--- src/rtl/branch_target_loader.sv ---
// branch_target_loader
// Runtime-loadable branch-target table for the fetch path. Targets arrive
// over a valid/ready write port and fill consecutive entries from index 0.
// The addr -> Target lookup stays combinational and returns 0 for entries
// that have not been loaded since the last accepted Start.
//
// Handshake: a write beat transfers on a rising Clk edge where
// Wr_valid && Wr_ready are both high and Start is low. Wr_ready is high in
// every LOAD cycle. A Start in the same cycle takes priority and the
// offered beat is dropped. Wr_data must be stable whenever Wr_valid is high.
module branch_target_loader #(
  parameter int DEPTH = 32,
  parameter int TW    = 10
) (
  input  logic                     Clk,
  input  logic                     Reset_n,
  input  logic                     Start,
  input  logic [$clog2(DEPTH):0]   Count,
  input  logic                     Wr_valid,
  input  logic [TW-1:0]            Wr_data,
  output logic                     Wr_ready,
  output logic                     Busy,
  output logic                     Done,
  output logic [$clog2(DEPTH):0]   Loaded,
  output logic                     Err,
  input  logic [$clog2(DEPTH)-1:0] addr,
  output logic [TW-1:0]            Target,
  output logic [1:0]               dbg_state
);

  localparam int AW = $clog2(DEPTH);
  localparam int CW = AW + 1;

  typedef enum logic [1:0] {
    S_IDLE = 2'd0,
    S_LOAD = 2'd1,
    S_DONE = 2'd2
  } state_t;

  state_t        r_state;
  state_t        w_state_next;
  logic [CW-1:0] r_count;
  logic [CW-1:0] r_loaded;
  logic          r_err;
  logic [TW-1:0] r_table [DEPTH];

  logic          w_start_ok;
  logic          w_start_bad;
  logic          w_beat;
  logic [CW-1:0] w_loaded_inc;
  logic [CW-1:0] w_addr_ext;
  logic          w_hit;
  logic          w_done_miss;
  logic          w_wr_ready;
  logic          w_busy;
  logic          w_done;

  // A legal Count is 1..DEPTH; anything else only raises Err.
  assign w_start_ok   = Start && (Count != '0) && (Count <= CW'(DEPTH));
  assign w_start_bad  = Start && !w_start_ok;
  // Start always wins over a beat offered in the same cycle.
  assign w_beat       = (r_state == S_LOAD) && Wr_valid && !Start;
  assign w_loaded_inc = r_loaded + CW'(1);
  // Zero-extend addr so the bound check against Loaded is done at full width.
  assign w_addr_ext   = {1'b0, addr};
  assign w_hit        = (w_addr_ext < r_loaded);
  assign w_done_miss  = (r_state == S_DONE) && !w_hit;

  // State register; reset forces IDLE without waiting for a clock.
  always_ff @(posedge Clk or negedge Reset_n) begin
    if (!Reset_n) begin
      r_state <= S_IDLE;
    end else begin
      r_state <= w_state_next;
    end
  end

  // Next-state and per-state handshake/status outputs.
  always_comb begin
    w_state_next = r_state;
    w_wr_ready   = 1'b0;
    w_busy       = 1'b0;
    w_done       = 1'b0;
    case (r_state)
      S_IDLE: begin
        w_state_next = S_IDLE;
      end
      S_LOAD: begin
        w_wr_ready = 1'b1;
        w_busy     = 1'b1;
        if (w_beat && (w_loaded_inc == r_count)) begin
          w_state_next = S_DONE;
        end
      end
      S_DONE: begin
        w_done = 1'b1;
      end
      default: begin
        w_state_next = S_IDLE;
      end
    endcase
    // A legal Start restarts the load from any state, including mid-LOAD.
    if (w_start_ok) begin
      w_state_next = S_LOAD;
    end
  end

  // Count latch, fill pointer and table storage; a legal Start wipes the table.
  always_ff @(posedge Clk or negedge Reset_n) begin
    if (!Reset_n) begin
      r_count  <= '0;
      r_loaded <= '0;
      for (int i = 0; i < DEPTH; i++) begin
        r_table[i] <= '0;
      end
    end else if (w_start_ok) begin
      r_count  <= Count;
      r_loaded <= '0;
      for (int i = 0; i < DEPTH; i++) begin
        r_table[i] <= '0;
      end
    end else if (w_beat) begin
      // Loaded never passes r_count because the final beat leaves LOAD.
      r_table[r_loaded[AW-1:0]] <= Wr_data;
      r_loaded                  <= w_loaded_inc;
    end
  end

  // Sticky error: illegal Count, or an out-of-range lookup while in DONE.
  always_ff @(posedge Clk or negedge Reset_n) begin
    if (!Reset_n) begin
      r_err <= 1'b0;
    end else if (w_start_ok) begin
      r_err <= 1'b0;
    end else if (w_start_bad || w_done_miss) begin
      r_err <= 1'b1;
    end
  end

  // Lookup: entries beyond the loaded region read as 0.
  always_comb begin
    Target = '0;
    if (w_hit) begin
      Target = r_table[addr];
    end
  end

  assign Wr_ready  = w_wr_ready;
  assign Busy      = w_busy;
  assign Done      = w_done;
  assign Loaded    = r_loaded;
  assign Err       = r_err;
  assign dbg_state = r_state;

endmodule
--- config.mk ---
export PLATFORM = ihp-sg13g2
export DESIGN_NAME = branch_target_loader
export DESIGN_NICKNAME = d
export VERILOG_FILES = /design/src/rtl/branch_target_loader.sv
export SDC_FILE = /design/constraint.sdc
export NUM_CORES = 1
export LEC_CHECK = 0
export BUFFER_PORTS_ARGS = -buffer_cell sg13g2_buf_2
export CORE_MARGIN = 20
export CORE_UTILIZATION = 43
export CTS_CLUSTER_SIZE = 7
export DETAILED_ROUTE_END_ITERATION = 12
export GPL_TIMING_DRIVEN = 0
export HOLD_SLACK_MARGIN = 0.12
export MAX_ROUTING_LAYER = Metal4
export PLACE_DENSITY = 0.7
export SKIP_LAST_GASP = 1
export SYNTH_ARGS = -nofsm -noshare
export SYNTH_HDL_FRONTEND = slang
export SYNTH_SLANG_ARGS = --single-unit
--- constraint.sdc ---
create_clock -name Clk -period 2.24 [get_ports Clk]
set_input_delay 0.448 -clock Clk [delete_from_list [all_inputs] [get_ports Clk]]
set_output_delay 0.448 -clock Clk [all_outputs]
set_load 0.005 [all_outputs]
[Yosys cells after proc, flatten, opt, wreduce, memory -nomap -nowiden]
Index checks and enable logic that the tools add are counted.
Word-level totals
  output and inout port bits: 22
  bits of input ports: 25
  register bits: 335
Cells by class
  equal/unequal tests: 5
  add/subtract/negate cells: 1
  bitwise gates (word level): 2
  mux-type cells: 18
  reductions and logical operators: 16
  magnitude comparators: 5
Operators with widths (count)
  320-bit two-way mux: 2
  320-bit bitwise mux: 1
  10-bit binary-select mux with 5-bit select: 1
  10-bit demux with 5-bit select: 1
  10-bit two-way mux: 4
  6-bit >= comparator, second input constant: 2
  6-bit two-way mux: 2
  5-bit inverter with 6-bit output: 2
  1-bit logical AND: 8
  6-bit by 1-bit adder with 6-bit output, second input constant: 1
  6-bit equality test: 1
  6-bit <= comparator, second input constant: 1
  5-bit by 6-bit less-than comparator with 1-bit output: 1
  6-bit by 1-bit less-than comparator with 1-bit output, second input constant: 1
  6-bit nonzero test: 1
  1-bit two-way mux: 4
  2-bit two-way mux: 2
  2-bit one-hot mux with 2 select lines: 1
  2-bit nonzero test: 2
  1-bit zero test: 3
  3-bit by 2-bit != test with 1-bit output, second input constant: 1
  2-bit by 1-bit equality test with 1-bit output, second input constant: 1
  2-bit equality test, second input constant: 1
  2-bit != test, second input constant: 1
  2 further kinds: 2

[Depth between registers and ports, before layout]
Gate-level depths: netlist of the first run.
  depth after elaboration: 8
  mapped depth: 9
  gate-level depth less buffers: 5

[Least setup slack after synthesis of the first run]
Ideal clock, no wire load.
  kind: input to output
  from: input port addr[2]
  to: output port Target[5]
  stages: 7
  arrival time: 1.303 ns
  setup slack: 0.489 ns
  cell sequence: buf_8 -> buf_8 -> buf_4 -> mux4_1 -> mux2_1 -> a22oi_1 -> a21oi_1
On the way
  cells in the longest elaborated chain, start to end: 5
Ends and longest elaborated chain
  start: declaration: line 26  | input logic [$clog2(DEPTH)-1:0] addr,
  5-bit inverter with 6-bit output (implied by the code): line 144  | Target = r_table[addr];
  10-bit binary-select mux with 5-bit select: line 144
  10-bit two-way mux (implied by the code) (2 in a row): line 144
  10-bit two-way mux *: line 143  | if (w_hit) begin
  end: declaration: line 27  | output logic [TW-1:0] Target,
Mark *: on every way between the ends. The rest lies on a longest branch, timed or not. The select of a mux whose other input is x is not followed.

[Worst setup path after layout of the first run]
  from: input port addr[0]
  to: output port Target[7]
Same word-level chain as after synthesis.

==> results.txt, run 1 <==
----------------------------------------------------
[Synth]
  Share of synthesized cell area in and, or, nand and nor gates ... between 10% and 20%
  Post-synthesis instance total ... roughly 1900
  Portion of netlist area occupied by mux cells ... roughly a tenth
  Synth Warn # ... 1
  Seq cells post-synth ... 335
  Largest family of logic cells by synthesized area ... simple AND/OR/NAND/NOR gates
  Xor/xnor share of the synthesized area ... 0.3487%
  Syn_area_per_cell ... between 15 and 20 um2
  Portion of the post-synthesis area used by sequential elements ... 49.28%
  Post-synthesis instance area ... 0.03331 mm2
  Synthesized netlist net count ... 1885
  Count of unique library cells instantiated by Yosys ... 40
  Proportion of netlist area held by the largest area contributor ... 49.28%
  Most frequent cell after synthesis ... sg13g2_nand2_1
  Cell types occupying the most area after synthesis ... sg13g2_dfrbpq_1, sg13g2_nand2_1, sg13g2_mux4_1
  Top cells by instance count after synthesis ... sg13g2_nand2_1, sg13g2_dfrbpq_1, sg13g2_a21oi_1
  Post-synthesis compound-gate area fraction ... a little over a tenth
  Predominant post-synthesis flop cell ... sg13g2_dfrbpq_1
  Post-synth top area cell ... sg13g2_dfrbpq_1

[Pwr]
  Leakage ... approximately 2600 nW
  P per Cell Area ... 393.2 mW/mm2
  Worst voltage drop across the vdd grid ... around 16 mV
  Share of total power in sequential cells ... between 50% and 60%
  Sw Ratio ... 17.57%
  Internal Pwr Total ... around 0.013 W
  Part of the total power dissipated in the clock network ... 36.8%
  Part of the power in combinational logic ... under 10%
  Power dissipated by switching net loads ... around 0.0027 W

[Global route]
  Total routing usage reported by global routing ... 16.19%
  Wire length of the first global-routing pass ... between 100000 and 150000 um
  Initial antenna violation count ... 0
  Maximum number of pins on one net before global-route repair ... 9
  Total congestion overflow ... 0
  Vias in the first global route ... ~16000

[Timing]
  Setup repair after global routing missed its margin ... yes
  Max Clk Rate ... 0.4529 GHz
  Final slew viol count ... 0
  Worst Slack Setup Final ... 0.03203 ns
  Actual slew at the worst max-slew pin ... 0.3979 ns
  Worst clock skew ... 0.006622 ns
  Final-report setup violation count ... 0
  Total Negative Setup Slacks ... 0 ns
  Part of the cycle the worst path needs ... around 99%
  Number of max-fanout violations in the final report ... 0
  Slew margin rel. ... between 80% and 90%
  Hold violation total from the final report ... 0
  Fin crit period ... 2.208 ns

[Route]
  Final wirelength ... between 90000 and 100000 um
  Metal3 layer wire length in the routed design ... around 44000 um
  WL per Instance ... approximately 43 um
  Total routed wire length on the Metal2 layer ... 42320 um
  Routed vias ... around 16000
  Final routed DRC violation total ... 0
  Remaining number of nets flagged by the antenna check after routing ... 0
  Detail Route Metal4 WL ... 7861 um
  First-pass iteration count of the detailed router ... 6
  Vias per cell ... around 7.4
  Highest metal used ... Metal4
  First DRT Iteration DRCs ... around 1400

[Worst setup path]
  Critical Path Fanout Max ... 8
  CP Data Arrival Time ... between 1.5 and 2 ns
  Class of the most critical setup path ... in -> out
  CP required ... ~1.8 ns
  Element type at the critical path start ... primary input
  Kind of end point of the critical path ... output port

[Floorplan]
  Starting utilization of the core area ... between 40 and 50%
  Io pins ... 47
  Number of well taps ... 0
  Vert. Die Dim ... approximately 320 um
  Die area ... ~0.10 mm2
  Number of cell rows ... 72
  Overall die width ... ~320 um
  Core Box Area ... 0.07564 mm2

[Run status]
  Status ... completed

[Hold path]
  Hold crit path type ... reg -> reg

[Run]
  Max-capacitance violation count ... 0

[Clocking]
  TritonCTS clock tree ... built
  Clk root buf ... sg13g2_buf_16
  CTS H-tree lvls ... 3
  Total clock buffers created by CTS ... 57
  Clock transition at the register clock pins on the worst setup and hold paths after CTS ... roughly 0.020 ns
  Source-to-sink clock delay at the later pin of the worst-skew pair ... 0.27 ns
  Clk sinks ... between 300 and 400
  Max Root-Sink Buffers ... 3

[Place]
  Post-DP Area ... around 0.035 mm2
  Number of buffer cells added on primary ports ... 30
  Final Wtd Congestion ... 0.6353
  Final HPWL DP ... around 73000 um
  Post-placement worst setup slack ... -1.363 ns

[Finish]
  Ratio of cells with drive above 1 in the final layout ... 18.02%
  Area growth from synthesis to layout ... 16.49%
  Post-route cell area ... slightly below 0.04 mm2
  Nets@finish ... ~2200
  ANT cells ... 0

----------------------------------------------------
-- power groups by stage --
| stage | registers (W) | clock network [W] | logic [W] |
|---|---|---|---|
| floorplan | 0.00837 | 0 | 0.000715 |
| global placement | 0.00846 | 0 | 0.00106 |
| detailed placement | 0.00838 | 0 | 0.00120 |
| CTS | 0.00832 | 0.00556 | 0.00126 |
| global route | 0.00832 | 0.00577 | 0.00137 |
| finish | 0.00832 | 0.00562 | 0.00132 |
-- cell type report --
class	instances	area, um2
clock buffer	57	2586
inverter	5	30.84
timing repair buffer	269	2538
fill	4072	36840
sequential	335	16410
multi-input combinational	1312	13720
buffer	207	3500
clock inverter	1	5.443
-- registers in the layout, indices dropped and copies added, names as in the netlist --
register,cells
Loaded,6
Err,1
r_count,6
dbg_state,2
r_table,320
-- what timing repair did --
action,CTS,global route
pin swaps,16,13
gates resized for setup,90,23
setup buffers,6,11
gates cloned,0,0
hold buffers,0,0
setup endpoints to repair,18,39
-- metrics by stage --
stage / utilization [%] / instances / total power, W / hold slack [ns]
5_1_grt: 51.29 / 2186 / 0.01546 / 0.3060
2_1_floorplan: - / 1860 / 0.009087 / 0.2726
4_1_cts: 50.83 / 2175 / 0.01513 / 0.2949
3_5_place_dp: 46.52 / 2112 / 0.009581 / 0.2883
3_3_place_gp: 44.39 / 1890 / 0.009527 / 0.2814
6_report: 51.29 / 2186 / 0.01526 / 0.2960
-- cells by family after synthesis --
family	Yosys count
compound gates	374
xor+xnor	8
buf+inv	213
flops	335
mux	96
simple gates	834
-- worst max-delay path, stage by stage --
cell,delay (ns)
sg13g2_buf_8,0.08
sg13g2_buf_8,0.10
sg13g2_buf_8,0.11
sg13g2_buf_8,0.10
sg13g2_buf_8,0.10
sg13g2_mux4_1,0.12
sg13g2_o21ai_1,0.13
sg13g2_a21o_2,0.22
sg13g2_nor4_2,0.20
sg13g2_buf_2,0.13
-- layer usage --
metal,vias to the layer above,GRT usage [%]
Metal1,7248,-
Metal3,998,19.53
Metal4,0,0.5912
Metal2,7971,27.60
Metal5,-,-
-- path summary, 6_finish.rpt --
check | from | to | slack, ns | cells after the start
worst max register to register | Loaded[1] | r_table[149] | 0.21 | 11
worst min-delay path | r_table[126] | r_table[126] | 0.30 | 2
min in group asynchronous | Reset_n | r_table[207] | 0.92 | 3
max in group asynchronous | Reset_n | r_table[131] | 0.39 | 6
worst max-delay path | addr[0] | Target[7] | 0.03 | 10
worst min register to register | r_table[126] | r_table[126] | 0.30 | 2
-- cell usage in the layout, fill, tap and decap left out, drive strengths merged, types with 3 or more instances in the layout --
cell	synthesis	final
dfrbpq	335	335
inv	5	6
nand3b	4	4
nand2	660	660
and2	23	23
a21o	8	8
a21oi	327	327
nand3	14	14
buf	208	533
or4	4	4
or2	15	15
or3	3	3
nor2b	21	21
mux2	15	15
nor2	36	36
nand4	3	3
nand2b	31	31
mux4	81	81
xnor2	6	6
nor4	14	14
nor3	4	4
o21ai	35	35
(Power assumes the default switching activity.)
==> run 2: changes to the inputs <==
--- a/config.mk
+++ b/config.mk
@@ -5,6 +5,7 @@
 export SDC_FILE = /design/constraint.sdc
 export NUM_CORES = 1
 export LEC_CHECK = 0
+export ABC_AREA = 1
 export BUFFER_PORTS_ARGS = -buffer_cell sg13g2_buf_2
 export CORE_MARGIN = 20
 export CORE_UTILIZATION = 43
==> run 2 against run 1 <==
  * Worst setup slack got worse by 0.020 ns
  * Total power decreased by 2.4%
  * Synthesized cell count increased by 16%
  * Utilization decreased by 0.69 points
  * Largest power group unchanged
  * Critical path depth increased by 2
  * Final area decreased by 2.4%
  * Via count increased by 8.7%
  * Non-clock buffer count decreased by 27
  * Register-to-register slack about the same
  * Clock power decreased by 6.6%
  * Highest routed layer unchanged
==> results.txt, run 2 <==
----------------------------------------------------
[Run status]
  Status ... completed

[Synth]
  Top cells by instance count after synthesis ... sg13g2_nand2_1, sg13g2_o21ai_1, sg13g2_dfrbpq_1
  Syn_area_per_cell ... approximately 15 um2
  Seq cells post-synth ... ~340
  Post-synth top area cell ... sg13g2_dfrbpq_1
  Predominant post-synthesis flop cell ... sg13g2_dfrbpq_1
  Synthesized netlist net count ... ~2200
  Proportion of netlist area held by the largest area contributor ... 50.28%
  Most frequent cell after synthesis ... sg13g2_nand2_1
  Cell types occupying the most area after synthesis ... sg13g2_dfrbpq_1, sg13g2_nand2_1, sg13g2_o21ai_1
  Post-synthesis instance total ... approximately 2200
  Count of unique library cells instantiated by Yosys ... 27
  Post-synthesis instance area ... 0.03264 mm2
  Portion of the post-synthesis area used by sequential elements ... slightly above 50%
  Synth Warn # ... 1

[Finish]
  Area growth from synthesis to layout ... 16.03%
  ANT cells ... 0
  Register with the most flip-flops ... r_table
  Commonest non-fill, non-tap cells in the layout ... sg13g2_nand2_1, sg13g2_o21ai_1, sg13g2_dfrbpq_1
  Post-route cell area ... roughly 0.038 mm2
  Nets@finish ... approximately 2500
  Area of combinational cells with multiple inputs ... 0.01259 mm2
  Fraction of the core area covered by cells at the end of the flow ... between 50% and 60%
  Number of flip-flops under the largest register name ... 320
  Most frequent standard cell in the layout excluding fill and tap cells ... sg13g2_nand2_1
  Register area ... around 0.016 mm2
  Ratio of cells with drive above 1 in the final layout ... about 16%
  Number of filler cells placed in the layout ... between 4000 and 5000

[Place]
  Number of buffer cells added on primary ports ... 41
  Post-DP Area ... approximately 0.035 mm2
  Final Wtd Congestion ... a little over 0.6
  Post-placement worst setup slack ... -0.4887 ns
  Final HPWL DP ... between 70000 and 80000 um

[Route]
  Vias per cell ... around 7
  First-pass iteration count of the detailed router ... 5
  Remaining number of nets flagged by the antenna check after routing ... 0
  Routed vias ... 17620
  Final routed DRC violation total ... 0
  Detail Route Metal4 WL ... between 10000 and 15000 um
  Metal3 layer wire length in the routed design ... roughly 45000 um
  Total routed wire length on the Metal2 layer ... between 40000 and 50000 um
  WL per Instance ... between 40 and 50 um
  First DRT Iteration DRCs ... ~1600
  Final wirelength ... roughly 99000 um

[Pwr]
  P per Cell Area ... a little under 400 mW/mm2
  Worst voltage drop across the vdd grid ... around 28 mV
  Post-layout power ... roughly 0.015 W
  Leakage ... around 2600 nW

[Clocking]
  Total clock buffers created by CTS ... between 50 and 60
  Max Root-Sink Buffers ... 3
  Clk sinks ... approximately 340
  Clock transition at the register clock pins on the worst setup and hold paths after CTS ... about 0.020 ns
  Source-to-sink clock delay at the later pin of the worst-skew pair ... about 0.33 ns
  Clk root buf ... sg13g2_buf_8
  CTS H-tree lvls ... 3
  Count of hold buffers inserted by post-cts repair ... 0
  TritonCTS clock tree ... built

[Timing]
  Fin crit period ... ~2.2 ns
  Slew margin rel. ... around four fifths
  Max Clk Rate ... 0.4488 GHz
  Actual slew at the worst max-slew pin ... around 0.48 ns
  Hold violation total from the final report ... 0
  Total Negative Setup Slacks ... 0 ns
  Worst Slack Setup Final ... ~0.012 ns
  Final-report setup violation count ... 0
  Number of max-fanout violations in the final report ... 0
  Setup repair after global routing missed its margin ... yes
  Final slew viol count ... 0
  Part of the cycle the worst path needs ... between 90 and 100%
  Worst clock skew ... ~0.013 ns

[Floorplan]
  Vert. Die Dim ... 315.5 um
  Overall die width ... approximately 320 um
  Number of cell rows ... 72
  Number of well taps ... 0
  Starting utilization of the core area ... around 44%
  Core Box Area ... ~0.075 mm2
  Io pins ... 47
  Die area ... around 0.1 mm2

[Worst setup path]
  CP required ... about 1.8 ns
  CP Data Arrival Time ... roughly 1.8 ns
  Critical Path Fanout Max ... 8
  Class of the most critical setup path ... in -> out
  Element type at the critical path start ... primary input
  Kind of end point of the critical path ... output port

[Global route]
  Initial antenna violation count ... 0
  Total routing usage reported by global routing ... 17.68%
  Global routing Metal4 resource utilization ... between 1.5 and 2%
  Global routing's busiest layer ... Metal2
  Maximum number of pins on one net before global-route repair ... 9
  Total congestion overflow ... 0
  Metal3 capacity usage during global routing ... slightly above 20%
  Metal2 layer usage reported by global route ... between 30 and 40%
  Vias in the first global route ... approximately 17000
  Wire length of the first global-routing pass ... 141500 um

[Hold path]
  Hold crit path type ... reg -> reg

[Run]
  Max-capacitance violation count ... 0

----------------------------------------------------
==> run 2: cell types whose count changed after synthesis, moves of 21 or more <==
cell,delta
sg13g2_o21ai_1,+336
sg13g2_a21oi_1,-262
sg13g2_nand3_1,+200
sg13g2_inv_1,+109
sg13g2_nand2b_1,+91
sg13g2_mux4_1,-81
sg13g2_nand2_1,-81
sg13g2_nor2_1,+34
sg13g2_a21oi_2,-30
sg13g2_buf_4,-28
sg13g2_buf_1,+21
sg13g2_nand2_2,-21
==> run 2: worst paths after layout <==
path                               from      endpoint  slack, ns  depth (start not counted)
max                             addr[0]     Target[2]       0.01                         12
min                         r_table[81]   r_table[81]       0.28                          2
max reg2reg                dbg_state[0]  r_table[147]       0.20                         15
min reg2reg                 r_table[81]   r_table[81]       0.28                          2
max in group asynchronous       Reset_n   r_table[29]       0.57                          6
min in group asynchronous       Reset_n  r_table[237]       0.72                          3
==> run 2: area by class of cell <==
type                            count  area share [%]
Sequential cell                   335           43.33
Multi-Input combinational cell   1475           33.24
Buffer                            189           7.516
Timing Repair Buffer              260           6.903
Clock buffer                       57           6.309
Inverter                          151           2.687
Clock inverter                      1         0.01437
==> run 2: per-stage QoR <==
stage,hold WS [ns],cells
after floorplan,0.2642,2150
after global placement,0.2745,2191
after detailed placement,0.2787,2407
after CTS,0.2871,2466
after global routing,0.2850,2468
final,0.2847,2468
==> run 2: power breakdown <==
group          total (W)  internal [W]  switching, W
clock network    0.00525       0.00339       0.00186
logic            0.00140      0.000513      0.000884
registers        0.00824       0.00821     0.0000333
==> run 2: kinds of logic after synthesis <==
family	count (synthesis)	share of synthesized area, %
xor+xnor	5	0.2223
mux	3	0.1668
flops	335	50.28
compound gates	407	11.32
simple gates	1060	26.74
buf+inv	340	11.28
==> run 2: what timing repair did <==
action,4_1_cts,5_1_grt
endpoints found under the setup margin,22,34
setup buffers,1,2
gates resized for setup,108,72
pin swaps,14,21
==> run 2: worst max-delay path, stage by stage <==
cell and delay (ns):
sg13g2_buf_4 0.11, sg13g2_buf_2 0.14, sg13g2_buf_8 0.11, sg13g2_buf_4 0.11
sg13g2_buf_8 0.10, sg13g2_nand3_1 0.14, sg13g2_nand3_1 0.07, sg13g2_nand3_1 0.11
sg13g2_nand3_1 0.15, sg13g2_nand2_1 0.11, sg13g2_nor2b_2 0.09, sg13g2_buf_2 0.10
==> run 2: metal layers <==
metal / share of wire (%) / vias up
Metal1: - / 7866
Metal2: 43 / 8575
Metal3: 45 / 1179
Metal4: 12 / 0
Metal5: 0 / -
==> run 3: changes to the inputs <==
--- a/config.mk
+++ b/config.mk
@@ -15,6 +15,7 @@
 export HOLD_SLACK_MARGIN = 0.12
 export MAX_ROUTING_LAYER = Metal4
 export PLACE_DENSITY = 0.7
+export RECOVER_POWER = 100
 export SKIP_LAST_GASP = 1
 export SYNTH_ARGS = -nofsm -noshare
 export SYNTH_HDL_FRONTEND = slang
==> run 3 against run 2 <==
  * Worst setup slack better by 0.012 ns
  * Non-clock buffer count stayed put
  * Utilization down 0.92 points
  * Maximum frequency up 0.55%
  * Clock power about the same
  * Global-route usage stayed put
  * Largest power group unchanged
  * Total power is 0.51% lower
  * Via count up 0.81%
  * Flip-flop and latch count unchanged
  * Worst hold slack about the same
==> results.txt, run 3 (synthesized netlist as in run 2, its figures left out) <==
----------------------------------------------------
[Run status]
  Status ... completed

[Timing]
  Part of the cycle the worst path needs ... between 90% and 100%
  Number of max-fanout violations in the final report ... 0
  Final slew viol count ... 0
  Slew margin rel. ... between 80% and 90%
  Fin crit period ... roughly 2.2 ns
  Hold violation total from the final report ... 0
  Total Negative Setup Slacks ... 0 ns
  Worst clock skew ... ~0.013 ns
  Actual slew at the worst max-slew pin ... roughly 0.47 ns
  Final-report setup violation count ... 0
  Setup repair after global routing missed its margin ... yes
  Max Clk Rate ... approximately 0.45 GHz

[Route]
  Final routed DRC violation total ... 0
  Total routed wire length on the Metal2 layer ... 42720 um
  Metal3 layer wire length in the routed design ... around 45000 um
  Final wirelength ... about 99000 um
  Detail Route Metal4 WL ... about 12000 um
  WL per Instance ... slightly above 40 um
  First DRT Iteration DRCs ... about 1600
  Vias per cell ... between 7 and 8
  Remaining number of nets flagged by the antenna check after routing ... 0
  First-pass iteration count of the detailed router ... 5
  Routed vias ... between 15000 and 20000

[Clocking]
  Clk sinks ... 335
  TritonCTS clock tree ... built
  Total clock buffers created by CTS ... 57
  CTS H-tree lvls ... 3
  Clk root buf ... sg13g2_buf_8
  Clock transition at the register clock pins on the worst setup and hold paths after CTS ... 0.02 ns
  Source-to-sink clock delay at the later pin of the worst-skew pair ... roughly 0.33 ns
  Count of hold buffers inserted by post-cts repair ... 0
  Max Root-Sink Buffers ... 3

[Floorplan]
  Overall die width ... about 320 um
  Vert. Die Dim ... about 320 um
  Io pins ... 47
  Starting utilization of the core area ... around 44%
  Die area ... 0.09956 mm2
  Number of well taps ... 0
  Number of cell rows ... around 70
  Core Box Area ... about 0.075 mm2

[Global route]
  Vias in the first global route ... between 15000 and 20000
  Total congestion overflow ... 0
  Total routing usage reported by global routing ... approximately 18%
  Initial antenna violation count ... 0
  Wire length of the first global-routing pass ... around 140000 um
  Maximum number of pins on one net before global-route repair ... 9

[Worst setup path]
  Most frequent cell on the critical path ... sg13g2_nand3_1
  CP Data Arrival Time ... 1.77 ns
  Element type at the critical path start ... primary input
  Kind of end point of the critical path ... output port
  CP required ... 1.79 ns
  Buffers plus inverters on the worst setup path ... 6
  Critical Path Fanout Max ... 8
  Ordered cell list for the critical path ... buf_4, buf_2, buf_8, buf_4, buf_8, nand3_1, nand3_1, nand3_1, nand3_1, nand2_1, nor2b_2, buf_2
  Worst-case register-to-register setup slack ... roughly 0.11 ns
  Delay of the slowest cell on the worst path ... about 0.15 ns
  Class of the most critical setup path ... in -> out
  Critical path's slowest cell ... sg13g2_nand3_1
  Largest delay share family, worst path ... buffers and inverters

[Pwr]
  Leakage ... 2584 nW
  Worst voltage drop across the vdd grid ... approximately 28 mV
  P per Cell Area ... roughly 400 mW/mm2

[Finish]
  Number of flip-flops under the largest register name ... between 300 and 400
  Area of combinational cells with multiple inputs ... roughly 0.013 mm2
  Nets@finish ... between 2000 and 2500
  Ratio of cells with drive above 1 in the final layout ... 12.52%
  Number of filler cells placed in the layout ... 4285
  Commonest non-fill, non-tap cells in the layout ... sg13g2_nand2_1, sg13g2_o21ai_1, sg13g2_dfrbpq_1
  Register area ... roughly 0.016 mm2
  Fraction of the core area covered by cells at the end of the flow ... a little under 50%
  Post-route cell area ... between 0.03 and 0.04 mm2
  Register with the most flip-flops ... r_table
  ANT cells ... 0
  Most frequent standard cell in the layout excluding fill and tap cells ... sg13g2_nand2_1
  Area growth from synthesis to layout ... 13.93%

[Place]
  Final Wtd Congestion ... between 0.6 and 0.7
  Post-DP Area ... approximately 0.035 mm2
  Final HPWL DP ... 77170 um
  Number of buffer cells added on primary ports ... slightly above 40

[Run]
  Max-capacitance violation count ... 0

[Hold path]
  Hold crit path type ... reg -> reg

----------------------------------------------------
run 3: changes by cell type in the layout (fill, tap and decap cells not counted), sizes merged:
cell         change
buf              -6
dlygate4sd2      +1
dlygate4sd1      +5
run 3: per-layer routing:
metal   vias up  global-route usage [%]  share of wire [%]
Metal3     1229                   20.60                 45
Metal2     8683                   30.06                 43
Metal4        0                   1.646                 12
Metal5        -                       -                  0
Metal1     7851                       -                  -
run 3: stage by stage:
| stage | worst slack, ns | cells | hold slack (ns) | total power [W] |
|---|---|---|---|---|
| final | 0.02403 | 2468 | 0.2847 | 0.01481 |
| after global routing | -0.04150 | 2468 | 0.2850 | 0.01504 |
| after CTS | -0.02957 | 2466 | 0.2871 | 0.01474 |
| after detailed placement | -0.4887 | 2407 | 0.2787 | 0.009563 |
| after global placement | -2.572 | 2191 | 0.2745 | 0.009504 |
| after floorplan | 0.6264 | 2150 | 0.2642 | 0.008978 |
run 3: worst paths after layout:
kind,startpoint,end,cells past startpoint
worst max-delay path,addr[0],Target[2],12
worst min-delay path,r_table[81],r_table[81],2
worst max register to register,dbg_state[0],r_table[112],15
worst min register to register,r_table[81],r_table[81],2
max in group asynchronous,Reset_n,r_table[29],6
min in group asynchronous,Reset_n,r_table[237],3
run 3: power breakdown:
part           internal [W]  switching [W]
Combinational      0.000449       0.000874
Sequential          0.00821      0.0000333
Clock               0.00339        0.00186
run 3: timing repair:
action                     CTS  global route
setup buffers                1             2
cloned                       0             0
gates resized for setup    108            72
setup endpoints to repair   22            34
pin swaps                   14            21
run 3: final cells by class:
class | count | share of cell area, %
clock buffer | 57 | 6.425
buffer | 189 | 6.220
multi-input combinational | 1475 | 33.64
sequential | 335 | 44.13
timing repair buffer | 260 | 6.942
inverter | 151 | 2.625
clock inverter | 1 | 0.01464
run 3: worst register-to-register path, stage delays in order, from the launching register on:
cell	delay, ns
sg13g2_dfrbpq_1	0.19
sg13g2_inv_1	0.04
sg13g2_nor2_1	0.10
sg13g2_inv_1	0.07
sg13g2_nor2_1	0.10
sg13g2_buf_8	0.10
sg13g2_buf_2	0.12
sg13g2_buf_1	0.13
sg13g2_buf_1	0.19
sg13g2_nand3_1	0.33
sg13g2_buf_1	0.15
sg13g2_nor2b_1	0.08
sg13g2_buf_4	0.10
sg13g2_buf_1	0.15
sg13g2_nand2_1	0.07
sg13g2_o21ai_1	0.05
